**src/rtl/mult_arbiter_pkg.sv**
```systemverilog
// Shared types and widths for the two-requester multiplier arbiter.
// CALC2 is only entered when MULT_ARB_PIPE_EN is defined.
package mult_arbiter_pkg;

  localparam int OP_W   = 4;
  localparam int PROD_W = 8;

  typedef enum logic [1:0] {
    IDLE  = 2'd0,
    CALC  = 2'd1,
    CALC2 = 2'd2,
    RESP  = 2'd3
  } state_e;

endpackage

```
**src/rtl/mult_arbiter_mult4x4_core.sv**
```systemverilog
// Combinational 4x4 unsigned multiplier with full 8-bit product.
module mult4x4_core
  import mult_arbiter_pkg::*;
(
  input  logic [OP_W-1:0]   m,
  input  logic [OP_W-1:0]   q,
  output logic [PROD_W-1:0] p
);

  assign p = PROD_W'(m) * PROD_W'(q);

endmodule

```
**src/rtl/mult_arbiter.sv**
```systemverilog
// Round-robin arbiter sharing one 4x4 multiplier between two requesters.
// Define MULT_ARB_PIPE_EN to add a product register stage (CALC2).
//
// state | meaning
// IDLE  | waiting for a request; grants combinationally and captures operands
// CALC  | multiplies captured operands (loads result, or pipe stage if enabled)
// CALC2 | moves pipe stage into result register (MULT_ARB_PIPE_EN only)
// RESP  | result valid, held until rsp_ready
module mult_arbiter
  import mult_arbiter_pkg::*;
#(
  parameter int CNT_W = 8
) (
  input  logic              clk,
  input  logic              rst_n,
  input  logic [1:0]        req_valid,
  output logic [1:0]        req_ready,
  input  logic [OP_W-1:0]   req_m0,
  input  logic [OP_W-1:0]   req_q0,
  input  logic [OP_W-1:0]   req_m1,
  input  logic [OP_W-1:0]   req_q1,
  output logic              rsp_valid,
  input  logic              rsp_ready,
  output logic              rsp_id,
  output logic [PROD_W-1:0] rsp_p,
  output logic              busy,
  output logic [CNT_W-1:0]  op_count
);

  state_e              state_q;
  logic                ptr_q;
  logic [OP_W-1:0]     m_q;
  logic [OP_W-1:0]     q_q;
  logic                id_q;
  logic [PROD_W-1:0]   rsp_p_q;
  logic                rsp_id_q;
  logic [CNT_W-1:0]    op_count_q;
  logic [PROD_W-1:0]   product;
  logic                grant_any;
  logic                grant_id;
`ifdef MULT_ARB_PIPE_EN
  logic [PROD_W-1:0]   pipe_q;
`endif

  mult4x4_core u_core (
    .m (m_q),
    .q (q_q),
    .p (product)
  );

  // A lone requester always wins; the pointer only breaks ties.
  always_comb begin
    grant_any = |req_valid;
    grant_id  = 1'b0;
    if (req_valid == 2'b10)      grant_id = 1'b1;
    else if (req_valid == 2'b11) grant_id = ptr_q;
  end

  assign req_ready = (state_q == IDLE && grant_any) ? (2'b01 << grant_id) : 2'b00;
  assign rsp_valid = (state_q == RESP);
  assign busy      = (state_q != IDLE);
  assign rsp_p     = rsp_p_q;
  assign rsp_id    = rsp_id_q;
  assign op_count  = op_count_q;

  always_ff @(posedge clk or negedge rst_n) begin
    if (!rst_n) begin
      state_q    <= IDLE;
      ptr_q      <= 1'b0;
      m_q        <= '0;
      q_q        <= '0;
      id_q       <= 1'b0;
      rsp_p_q    <= '0;
      rsp_id_q   <= 1'b0;
      op_count_q <= '0;
`ifdef MULT_ARB_PIPE_EN
      pipe_q     <= '0;
`endif
    end else begin
      case (state_q)
        IDLE: begin
          if (grant_any) begin
            m_q     <= grant_id ? req_m1 : req_m0;
            q_q     <= grant_id ? req_q1 : req_q0;
            id_q    <= grant_id;
            ptr_q   <= ~grant_id;
            state_q <= CALC;
          end
        end
        CALC: begin
          rsp_id_q <= id_q;
`ifdef MULT_ARB_PIPE_EN
          pipe_q   <= product;
          state_q  <= CALC2;
`else
          rsp_p_q  <= product;
          state_q  <= RESP;
`endif
        end
`ifdef MULT_ARB_PIPE_EN
        CALC2: begin
          rsp_p_q <= pipe_q;
          state_q <= RESP;
        end
`endif
        RESP: begin
          if (rsp_ready) begin
            op_count_q <= op_count_q + CNT_W'(1);
            state_q    <= IDLE;
          end
        end
        default: state_q <= IDLE;
      endcase
    end
  end

endmodule

```
**config.mk**
```make
export PLATFORM = ihp-sg13g2
export DESIGN_NAME = mult_arbiter
export DESIGN_NICKNAME = d
export VERILOG_FILES = /design/src/rtl/mult_arbiter_pkg.sv /design/src/rtl/mult_arbiter_mult4x4_core.sv /design/src/rtl/mult_arbiter.sv
export SDC_FILE = /design/constraint.sdc
export NUM_CORES = 1
export LEC_CHECK = 0
export BUFFER_PORTS_ARGS = -buffer_cell sg13g2_buf_4
export CORE_MARGIN = 20
export CORE_UTILIZATION = 45
export DETAILED_ROUTE_END_ITERATION = 6
export GPL_TIMING_DRIVEN = 0
export PLACE_DENSITY_LB_ADDON = 0.12
export SYNTH_ARGS = -nofsm -noshare
export SYNTH_HDL_FRONTEND = slang
export SYNTH_SLANG_ARGS = --single-unit
```
**constraint.sdc**
```tcl
create_clock -name clk -period 1.6 [get_ports clk]
set_input_delay 0.16 -clock clk [delete_from_list [all_inputs] [get_ports clk]]
set_output_delay 0.16 -clock clk [all_outputs]
set_load 0.03 [all_outputs]
```
==> results summary, run 1 <==
The vias per cell is 5.65. The total CTS buffers is 9. The max-capacitance violation count came out at 0. STA classifies the critical path endpoint as a flip-flop. TritonCTS built the clock tree. The initial antenna violation count is 0. The number of synthesized register bits came out at 29. For this run, the leading register cell type out of synthesis is sg13g2_dfrbpq_1. Setup violations remaining at the end of the flow were counted as 0. The initial core utilization is 46.7%.

The number of detailed-routing iterations run before antenna repair is 4. The flow inserted 0 tap cells. The total power density per cell area came out at 837 nW/um^2.

The library cell occupying the most area in the post-synthesis netlist is sg13g2_dfrbpq_1. The via total after detailed routing came out at 1588. The synthesized netlist occupies a cell area of 3330 um^2. The area of the multi-input gates came out at 1620 um^2. The number of buffers between clock root and the deepest sink came out at 2. The clock tree root driver cell is sg13g2_buf_4. The total area of sequential cells came out at 1420 um^2.

The fraction of final layout cells with drive strength greater than 1 came out at 25.6%. The smallest hold slack is 0.111 ns. Based on the critical path, the design can be clocked at up to 668 MHz.

The routed length on Metal3 is 3.00 mm. The count of synthesis-stage warnings from yosys came out at 1. The overall fraction of global-route tracks in use is 5.77%.

The final total power came out at 0.00357 W. The vertical die dimension came out at 126 um. The pin slew with the least headroom to its limit is 0.231 ns. Clock-pin slew was measured on the worst setup and hold paths at 0.04 ns. In the final routing, the length of wire on Metal2 measures 3.10 mm. The last weighted congestion value of the routability-driven placer is 0.537. The count of H-tree levels built during CTS is 3.

Setup repair after global routing left no endpoint under its margin. The top cell type by area accounts for 42.6% of the synthesized area. sg13g2_nand2_1 is the most common cell in the netlist. The number of nets produced by synthesis is 229. The largest net degree at the start of global routing is 9. The residual antenna-violating net count after detailed routing is 0. IR analysis of the VDD net gives a maximum drop of 9.88 mV. The count of distinct cell types in the synthesized netlist is 31. The final count of hold timing violations came out at 0. The number of instances in the synthesized netlist is 208.

The count of final max-slew check failures is 0. The fraction of the cycle the final worst path needs came out at 93.6%. The critical path is of the reg2reg type.

For this run, design rule violations remaining after detail routing come to 0. The clock reaches the later pin of the worst-skew pair after 0.22 ns. The sum of net half-perimeters after detailed placement is 5.05 mm. The top-level I/O count is 42. The detailed router finished its first iteration with 93 violations. STA classifies the critical path startpoint as a flip-flop.

In the post-synthesis netlist, the biggest area contributors are sg13g2_dfrbpq_1 (43%), sg13g2_nand2_1 (8.1%), sg13g2_xnor2_1 (5.2%), sg13g2_o21ai_1 (4.4%), sg13g2_a22oi_1 (4.2%). The required arrival time at the worst endpoint came out at 1.70 ns. The flow ran to the end, and the final reports show no timing, DRC or antenna violations. In this run the tightest slew margin relative to its limit is 90.8%. The detailed-route wire length came out at 6.24 mm. The number of max-fanout violations in the final report is 0. The total global routing overflow is 0. The wire length on Metal4 is 143 um. Dividing the detail-routed wire length by the instance count gives 22.2 um. The minimum clock period came out at 1.50 ns.

The register area share after synthesis came out at 42.6%. The filler cells instantiated in the layout total 389. The worst clock skew came out at 0.00459 ns. The standby leakage power is 210 nW. The worst hold path belongs to the class in2reg.

The area growth from synthesis to layout is 27.7%. The count of input and output buffers came out at 41. The first global-routing pass estimated 10.2 mm of wire.

The number of global-route vias before repair was 1661. 0 antenna diodes ended up in the layout. The number of core rows came out at 22. The horizontal die dimension is 126 um. The placeable core area came out at 7150 um^2. Data on the critical path arrives at its endpoint at 1.60 ns. Counting instances in the post-synthesis netlist gives the leading cell types as sg13g2_nand2_1 (37), sg13g2_dfrbpq_1 (29), sg13g2_o21ai_1 (16).

The maximum fanout along the worst path came out at 8. At the end of the flow, the number of nets in the layout was 301. The total die area is 15900 um^2.

The mean area per synthesized cell is 16.0 um^2. The number of sinks handled by clock tree synthesis is 29.
[per-layer routing]
metal / global-route usage (%) / part of all wire (%) / vias to the layer above
Metal5: 0 / 0 / -
Metal4: 0 / 2.3 / 0
Metal3: 9.78 / 48 / 18
Metal2: 13.8 / 50 / 689
Metal1: - / - / 881
[final timing paths]
kind,from,endpoint,slack (ns),depth (start not counted)
setup / recovery,m_q[0]$_DFFE_PN0P_,rsp_p[6]$_DFFE_PN0P_,0.10,10
hold / removal,rsp_ready,state_q[1]$_DFFE_PN0P_,0.11,2
setup reg to reg,m_q[0]$_DFFE_PN0P_,rsp_p[6]$_DFFE_PN0P_,0.10,10
hold reg to reg,op_count[7]$_DFFE_PN0P_,op_count[7]$_DFFE_PN0P_,0.28,1
max in group asynchronous,rst_n,m_q[3]$_DFFE_PN0P_,0.88,4
min in group asynchronous,rst_n,rsp_p[4]$_DFFE_PN0P_,0.31,2
[power breakdown]
part	switching, W	total (W)	internal, W
Combinational	0.000813	0.00165	0.000833
Sequential	0.000157	0.00154	0.00138
Clock	0.000173	0.000384	0.000211
[stage by stage]
stage | area [um^2] | cells | setup slack, ns | util [%] | setup TNS, ns
finish | 4260 | 281 | 0.102 | 59.6 | 0
floorplan | 3330 | 208 | 0.257 | - | 0
global placement | 3930 | 249 | 0.177 | 55.0 | 0
global route | 4260 | 281 | 0.00455 | 59.6 | 0
detailed placement | 4050 | 266 | -0.151 | 56.7 | -0.340
CTS | 4220 | 280 | 0.00152 | 59.1 | 0
[what timing repair did]
| action | CTS | global route |
|---|---|---|
| setup buffers | 2 | 1 |
| hold endpoints to repair | 0 | 0 |
| endpoints found under the setup margin | 4 | 3 |
| hold buffers | 0 | 0 |
| gates resized for setup | 3 | 8 |
| pin swaps | 1 | 1 |
[flip-flops by register name (all words and copies together), names as in the netlist]
name / flops
m_q: 4
rsp_id: 1
q_q: 4
op_count: 8
id_q: 1
ptr_q: 1
rsp_p: 8
state_q: 2
[layout by cell type (no fill, tap or decap), types with 6 or more instances in the layout]
| cell type | Yosys | final |
|---|---|---|
| sg13g2_buf_4 | 0 | 51 |
| sg13g2_nand2_1 | 37 | 35 |
| sg13g2_a21oi_1 | 10 | 10 |
| sg13g2_dfrbpq_1 | 29 | 28 |
| sg13g2_nand3b_1 | 6 | 6 |
| sg13g2_nand2b_1 | 6 | 6 |
| sg13g2_buf_1 | 4 | 18 |
| sg13g2_nor2_1 | 8 | 7 |
| sg13g2_xnor2_1 | 12 | 12 |
| sg13g2_or2_1 | 6 | 6 |
| sg13g2_xor2_1 | 6 | 6 |
| sg13g2_o21ai_1 | 16 | 16 |
| sg13g2_a22oi_1 | 13 | 13 |
| sg13g2_inv_1 | 10 | 13 |
[critical path: stages, from the launching register on]
cell and delay [ns]:
sg13g2_dfrbpq_1 0.21, sg13g2_buf_8 0.09, sg13g2_buf_1 0.15, sg13g2_nand3b_1 0.13, sg13g2_a21o_1 0.16, sg13g2_a21o_2 0.17
sg13g2_a221oi_1 0.14, sg13g2_nand3b_1 0.13, sg13g2_buf_1 0.08, sg13g2_nand2b_1 0.07, sg13g2_nand3_1 0.06
[kinds of logic (layout without fill, tap and decap cells)]
| kind of cell | Yosys count | after routing | synth area share (%) |
|---|---|---|---|
| AO/OA/AOI/OAI | 49 | 49 | 15.4 |
| flip-flops | 29 | 29 | 42.6 |
| AND/OR/NAND/NOR | 89 | 89 | 23.7 |
| buffers and inverters | 21 | 94 | 9.41 |
| multiplexers | 2 | 2 | 1.09 |
| XOR/XNOR | 18 | 18 | 7.84 |
[final cells by class]
class | instances | area share, %
Buffer | 11 | 6.09
Sequential cell | 29 | 33.4
Clock inverter | 3 | 0.383
Clock buffer | 9 | 3.07
Inverter | 10 | 1.28
Timing Repair Buffer | 61 | 17.8
Multi-Input combinational cell | 158 | 38.0
(Power assumes the default switching activity.)
==> run 2, diff against run 1 <==
--- a/config.mk
+++ b/config.mk
@@ -7,7 +7,7 @@
 export LEC_CHECK = 0
 export BUFFER_PORTS_ARGS = -buffer_cell sg13g2_buf_4
 export CORE_MARGIN = 20
-export CORE_UTILIZATION = 45
+export CORE_UTILIZATION = 40
 export DETAILED_ROUTE_END_ITERATION = 6
 export GPL_TIMING_DRIVEN = 0
 export PLACE_DENSITY_LB_ADDON = 0.12
==> results summary, run 2 (synthesis gave the netlist of run 1 again) <==
The total global routing overflow came out at 0. The initial antenna violation count is 0. The congestion estimate from routability-driven global placement came to 0.532. The reg-to-reg endpoint is rsp_p[7]$_DFFE_PN0P_. The number of buffers between clock root and the deepest sink is 2. The tree is rooted in a sg13g2_buf_4. Entering global routing, the biggest net connects 9 pins. The core region is 7890 um^2. The cell count of the worst hold path came out at 2. Data arrives at the worst endpoint at 1.60 ns. The worst setup path is captured at a flip-flop. The total CTS buffers is 9. The residual antenna-violating net count after detailed routing is 0.

The register-to-register setup slack is 0.1 ns. The area growth from synthesis to layout is 28.7%. The detailed router placed 1659 vias in this run. Using the TritonRoute via totals, the vias-per-cell ratio works out to 5.82. The post-route cell area came out at 4290 um^2. The worst IR drop on VDD is 9.26 mV. Broken down by cell family, the worst path's largest delay share belongs to buffers and inverters. The slowest library cell on the worst path is sg13g2_dfrbpq_1. The smallest hold slack is 0.119 ns. The critical path class is reg2reg. The routed length per instance is 22.1 um. Timing would allow up to 666 MHz. The sum of net half-perimeters after detailed placement is 4.99 mm. The worst clock skew came out at 0.00439 ns. The overall fraction of global-route tracks in use came out at 5.30%.

The most common cell after layout, fill and taps aside is sg13g2_buf_4. For this run, the share of the core covered by cells in the final layout is 54.4%. CTS built an H-tree with a depth of 3. For this configuration, the core starts out at a cell density of 42.3%. For this block, the initial DRC count from the detailed router was 87. The number of global-route vias before repair came out at 1790. The number of max-fanout violations in the final report came to 0.

In this run the most critical hold path is launched from rsp_ready. Setup repair after global routing left no endpoint under its margin. The worst hold path terminates at state_q[1]$_DFFE_PN0P_. The top-level I/O count is 42.

The count of input and output buffers is 41. The first global-routing pass estimated 10.3 mm of wire. The standby leakage power came out at 254 nW. The maximum single-stage delay on the critical path is 0.21 ns. The number of cells on the worst reg-to-reg path is 11.

The required arrival time at the worst endpoint came out at 1.70 ns. The number of core rows is 23. The instance area at placement came out at 4050 um^2.

The path class of the tightest hold or removal check is in2reg. The final layout contains 305 nets. The combined buffer and inverter count along the critical path is 6. The count of final max-slew check failures is 0. The number of placed cells counting well taps is 265.

The number of buffers inserted for hold repair after clock tree synthesis came out at 0. The number of sinks handled by clock tree synthesis is 29. The minimum clock period came out at 1.50 ns. After detailed routing, the number of remaining DRC violations is 0. The worst setup path is launched from a flip-flop. The clock tree from TritonCTS is done.

The count of placed standard cells in the final layout, fillers left out came out at 285. The vertical die dimension is 131 um. After clock tree synthesis, the clock-pin slew on the worst setup and hold paths is 0.04 ns. The relative slew slack came out at 90.4%.

The inserted tap cell count is 0. The critical path goes through buf_16, buf_4, buf_16, buf_4, inv_1, nor3_1, a21oi_1, o21ai_1, inv_1, a221oi_1, a21o_1. The run finished with clean final reports. For the pin with the worst max-slew slack, the measured transition is 0.242 ns. The max-capacitance violation count came out at 0. The startpoint identified for the worst register-to-register timing path is m_q[2]$_DFFE_PN0P_.

Summed over all layers, the routed wires come to 6.31 mm. The die covers 17200 um^2. The fraction of the cycle the final worst path needs came out at 93.9%.

Of all nets on the critical path, the largest fanout is 8. The final count of hold timing violations is 0. The top cell types in the final layout, fill and taps aside, are sg13g2_buf_4 (52), sg13g2_nand2_1 (34), sg13g2_dfrbpq_1 (28). The number of detailed-routing iterations run before antenna repair is 4. The total power density per cell area is 837 nW/um^2.

0 antenna diodes ended up in the layout. For the worst-skew pair, the clock arrives at the later sink with an insertion delay of 0.22 ns. The horizontal die dimension is 131 um. The setup-violating endpoint count in the final report is 0. The fraction of final layout cells with drive strength greater than 1 came out at 26.0%.
-- run 2: power breakdown --
part	total (W)	internal, W	switching (W)
registers	0.00153	0.00138	0.000153
logic	0.00168	0.000850	0.000828
clock network	0.000383	0.000211	0.000173
-- run 2: through the flow --
| step | setup TNS [ns] | setup slack (ns) | total power [W] |
|---|---|---|---|
| after detailed placement | -0.389 | -0.165 | 0.00317 |
| after CTS | 0 | 0.0315 | 0.00358 |
| final | 0 | 0.0977 | 0.00359 |
| after floorplan | 0 | 0.257 | 0.00267 |
| after global routing | 0 | 0.00483 | 0.00383 |
| after global placement | 0 | 0.168 | 0.00310 |
-- run 2: repair_timing --
action | CTS | global route
pin swaps | 1 | 3
gates resized for setup | 4 | 11
setup buffers | 3 | 5
endpoints found under the setup margin | 4 | 3
-- run 2: layer usage --
metal	vias to the layer above	share of wire [%]	GRT usage, %	wire [um]
Metal5	-	0	0	0
Metal4	0	1.9	0	121
Metal3	19	51	9.80	3200
Metal2	748	47	11.6	2990
Metal1	892	-	-	-
-- run 2: worst max-delay path by stage --
stage	start	end	cells past startpoint
2_1_floorplan	state_q[1]$_DFFE_PN0P_	op_count[7]$_DFFE_PN0P_	7
3_3_place_gp	q_q[1]$_DFFE_PN0P_	rsp_p[7]$_DFFE_PN0P_	7
3_5_place_dp	m_q[2]$_DFFE_PN0P_	rsp_p[7]$_DFFE_PN0P_	11
4_1_cts	m_q[2]$_DFFE_PN0P_	rsp_p[7]$_DFFE_PN0P_	11
5_1_grt	m_q[2]$_DFFE_PN0P_	rsp_p[7]$_DFFE_PN0P_	11
6_report	m_q[2]$_DFFE_PN0P_	rsp_p[7]$_DFFE_PN0P_	11
-- run 2: cell type report --
type / count / area, um^2
buffer: 11 / 259
clock buffer: 9 / 131
clock inverter: 3 / 16.3
fill: 462 / 3590
inverter: 10 / 56.2
multi-input combinational: 158 / 1610
sequential: 29 / 1420
timing repair buffer: 65 / 793
==> run 3, diff against run 2 <==
--- a/config.mk
+++ b/config.mk
@@ -11,6 +11,7 @@
 export DETAILED_ROUTE_END_ITERATION = 6
 export GPL_TIMING_DRIVEN = 0
 export PLACE_DENSITY_LB_ADDON = 0.12
+export RECOVER_POWER = 50
 export SYNTH_ARGS = -nofsm -noshare
 export SYNTH_HDL_FRONTEND = slang
 export SYNTH_SLANG_ARGS = --single-unit
==> results summary, run 3 (synthesis gave the netlist of run 1 again) <==
The instance area at placement came out at 4050 um^2. The cell count of the worst hold path came out at 2. The root buffer cell chosen for the clock tree is sg13g2_buf_4.

The total global routing overflow came out at 0. The number of nets in the layout is 305. The placeable core area is 7890 um^2. In this run the worst hold path is classified as in2reg. The residual antenna-violating net count after detailed routing is 0. The routed length per instance came out at 22.2 um. The relative slew slack came out at 90.5%. Clock latency on the worst-skew pair, taken at its later pin, is 0.21 ns. The total CTS buffers came out at 9. The routed length on Metal3 came out at 3.21 mm. The fraction of final layout cells with drive strength greater than 1 came out at 20.0%. The post-route cell area is 4180 um^2.

The wire length the detailed router placed on Metal2 came out at 3.01 mm. The number of max-fanout violations in the final report is 0. The number of global-route vias before repair is 1790. The largest net degree at the start of global routing is 9. The initial core utilization came out at 42.3%. The detailed-route wire length is 6.32 mm. The standby leakage power came out at 257 nW. Dividing the detail-routed via count by the number of cells gives 5.87. Tracing the worst setup path back leads to its startpoint at m_q[2]$_DFFE_PN0P_.

Summed over all failing endpoints, the final setup total negative slack is 0 ns. At the worst endpoint, the arrival time is 1.60 ns. The setup-violating endpoint count in the final report came out at 0. The count of input and output buffers came out at 41. In the routed design, unresolved DRC markers number 0.

Timing would allow up to 667 MHz. The max-capacitance violation count is 0. The initial antenna violation count came out at 0. The critical path class is reg2reg. The number of sinks handled by clock tree synthesis came out at 29. The number of diodes added for antenna fixing is 0. The number of buffers inserted for hold repair after clock tree synthesis is 0.

The total power density per cell area came out at 840 nW/um^2. Of the available clock period, the critical path in the final layout requires 93.8%. The number of core rows is 23.

TritonCTS built the clock tree. The worst clock skew is 0.00439 ns. The number of detailed-routing iterations run before antenna repair came out at 4. STA classifies the critical path startpoint as a flip-flop. The maximum fanout along the worst path came out at 8. The floorplan step set the die width to 131 um. The required arrival time at the worst endpoint is 1.70 ns.

The most common cell after layout, fill and taps aside is sg13g2_buf_1. The global-route wire length before repair is 10.3 mm. In the layout the commonest cells are sg13g2_buf_1 (37), sg13g2_buf_4 (35), sg13g2_nand2_1 (34).

The inserted tap cell count came out at 0. Pin placement for this block handled 42 I/O pins. Setup repair after global routing left no endpoint under its margin.

The total die area is 17200 um^2. At the pin with the least slew margin, the transition time is 0.239 ns. Global routing used 5.30% of the available tracks across all layers.

The count of H-tree levels built during CTS came out at 3. The number of buffers between clock root and the deepest sink came out at 2. The vertical die dimension came out at 131 um. The startpoint of the tightest hold check path is rsp_ready. The worst IR drop on VDD is 9.20 mV.

After detailed routing, the Metal4 layer carries 98 um of wire. The count of final max-slew check failures was 0. The area growth from synthesis to layout is 25.2%.

The via total after detailed routing came out at 1673. The startpoint of the worst-slack reg-to-reg timing path is m_q[2]$_DFFE_PN0P_. The final count of hold timing violations came out at 0. The congestion estimate from routability-driven global placement came to 0.532. STA classifies the critical path endpoint as a flip-flop. The number of cells on the worst reg-to-reg path came out at 11. The flow ran to the end, and the final reports show no timing, DRC or antenna violations. The worst path in the final design needs a cycle of 1.50 ns, including I/O delays and setup. On the final layout, the worst hold slack is 0.119 ns. The clock transition at the register clock pins on the worst setup and hold paths after CTS is 0.04 ns. The sum of net half-perimeters after detailed placement is 4.99 mm. The number of DRC markers in iteration 0 came out at 76.
-- run 3: final cells by class --
cell class	instances	area, um^2
multi-input combinational	158	1610
clock buffer	9	131
sequential	29	1420
clock inverter	3	16.3
inverter	10	56.2
timing repair buffer	65	677
fill	465	3710
buffer	11	259
-- run 3: routing by layer --
layer / share of wire [%] / track usage [%] / vias up
Metal1: - / - / 892
Metal2: 48 / 11.6 / 766
Metal3: 51 / 9.80 / 15
Metal4: 1.6 / 0 / 0
Metal5: 0 / 0 / -
-- run 3: path summary, 6_finish.rpt --
kind / endpoint / slack (ns)
setup / recovery: rsp_p[7]$_DFFE_PN0P_ / 0.1
max in group asynchronous: op_count[0]$_DFFE_PN0P_ / 0.58
hold / removal: state_q[1]$_DFFE_PN0P_ / 0.12
min in group asynchronous: rsp_id$_DFFE_PN0P_ / 0.47
setup reg to reg: rsp_p[7]$_DFFE_PN0P_ / 0.1
hold reg to reg: op_count[7]$_DFFE_PN0P_ / 0.27
-- run 3: through the flow --
stage / cells / worst slack [ns] / util (%) / total power [W]
floorplan: 208 / 0.257 / - / 0.00267
global placement: 249 / 0.168 / 49.8 / 0.00310
detailed placement: 265 / -0.165 / 51.3 / 0.00317
CTS: 280 / 0.0315 / 53.6 / 0.00358
global route: 285 / 0.00483 / 53.0 / 0.00375
finish: 285 / 0.0996 / 53.0 / 0.00351
-- run 3: what timing repair did --
action                     4_1_cts  5_1_grt
setup buffers                    3        5
pin swaps                        1        3
gates resized for setup          4       11
hold endpoints to repair         0        0
setup endpoints to repair        4        3
-- run 3: critical path, cell delays in order (launching register included) --
cell,delay [ns]
sg13g2_dfrbpq_1,0.21
sg13g2_buf_16,0.09
sg13g2_buf_4,0.12
sg13g2_buf_16,0.08
sg13g2_buf_4,0.11
sg13g2_inv_1,0.06
sg13g2_nor3_1,0.13
sg13g2_a21oi_1,0.06
sg13g2_o21ai_1,0.17
sg13g2_inv_1,0.08
sg13g2_a221oi_1,0.16
sg13g2_a21o_1,0.10
-- run 3: power breakdown --
group,switching (W),internal (W)
logic,0.000828,0.000774
registers,0.000147,0.00138
clock network,0.000173,0.000211
total,0.00115,0.00236
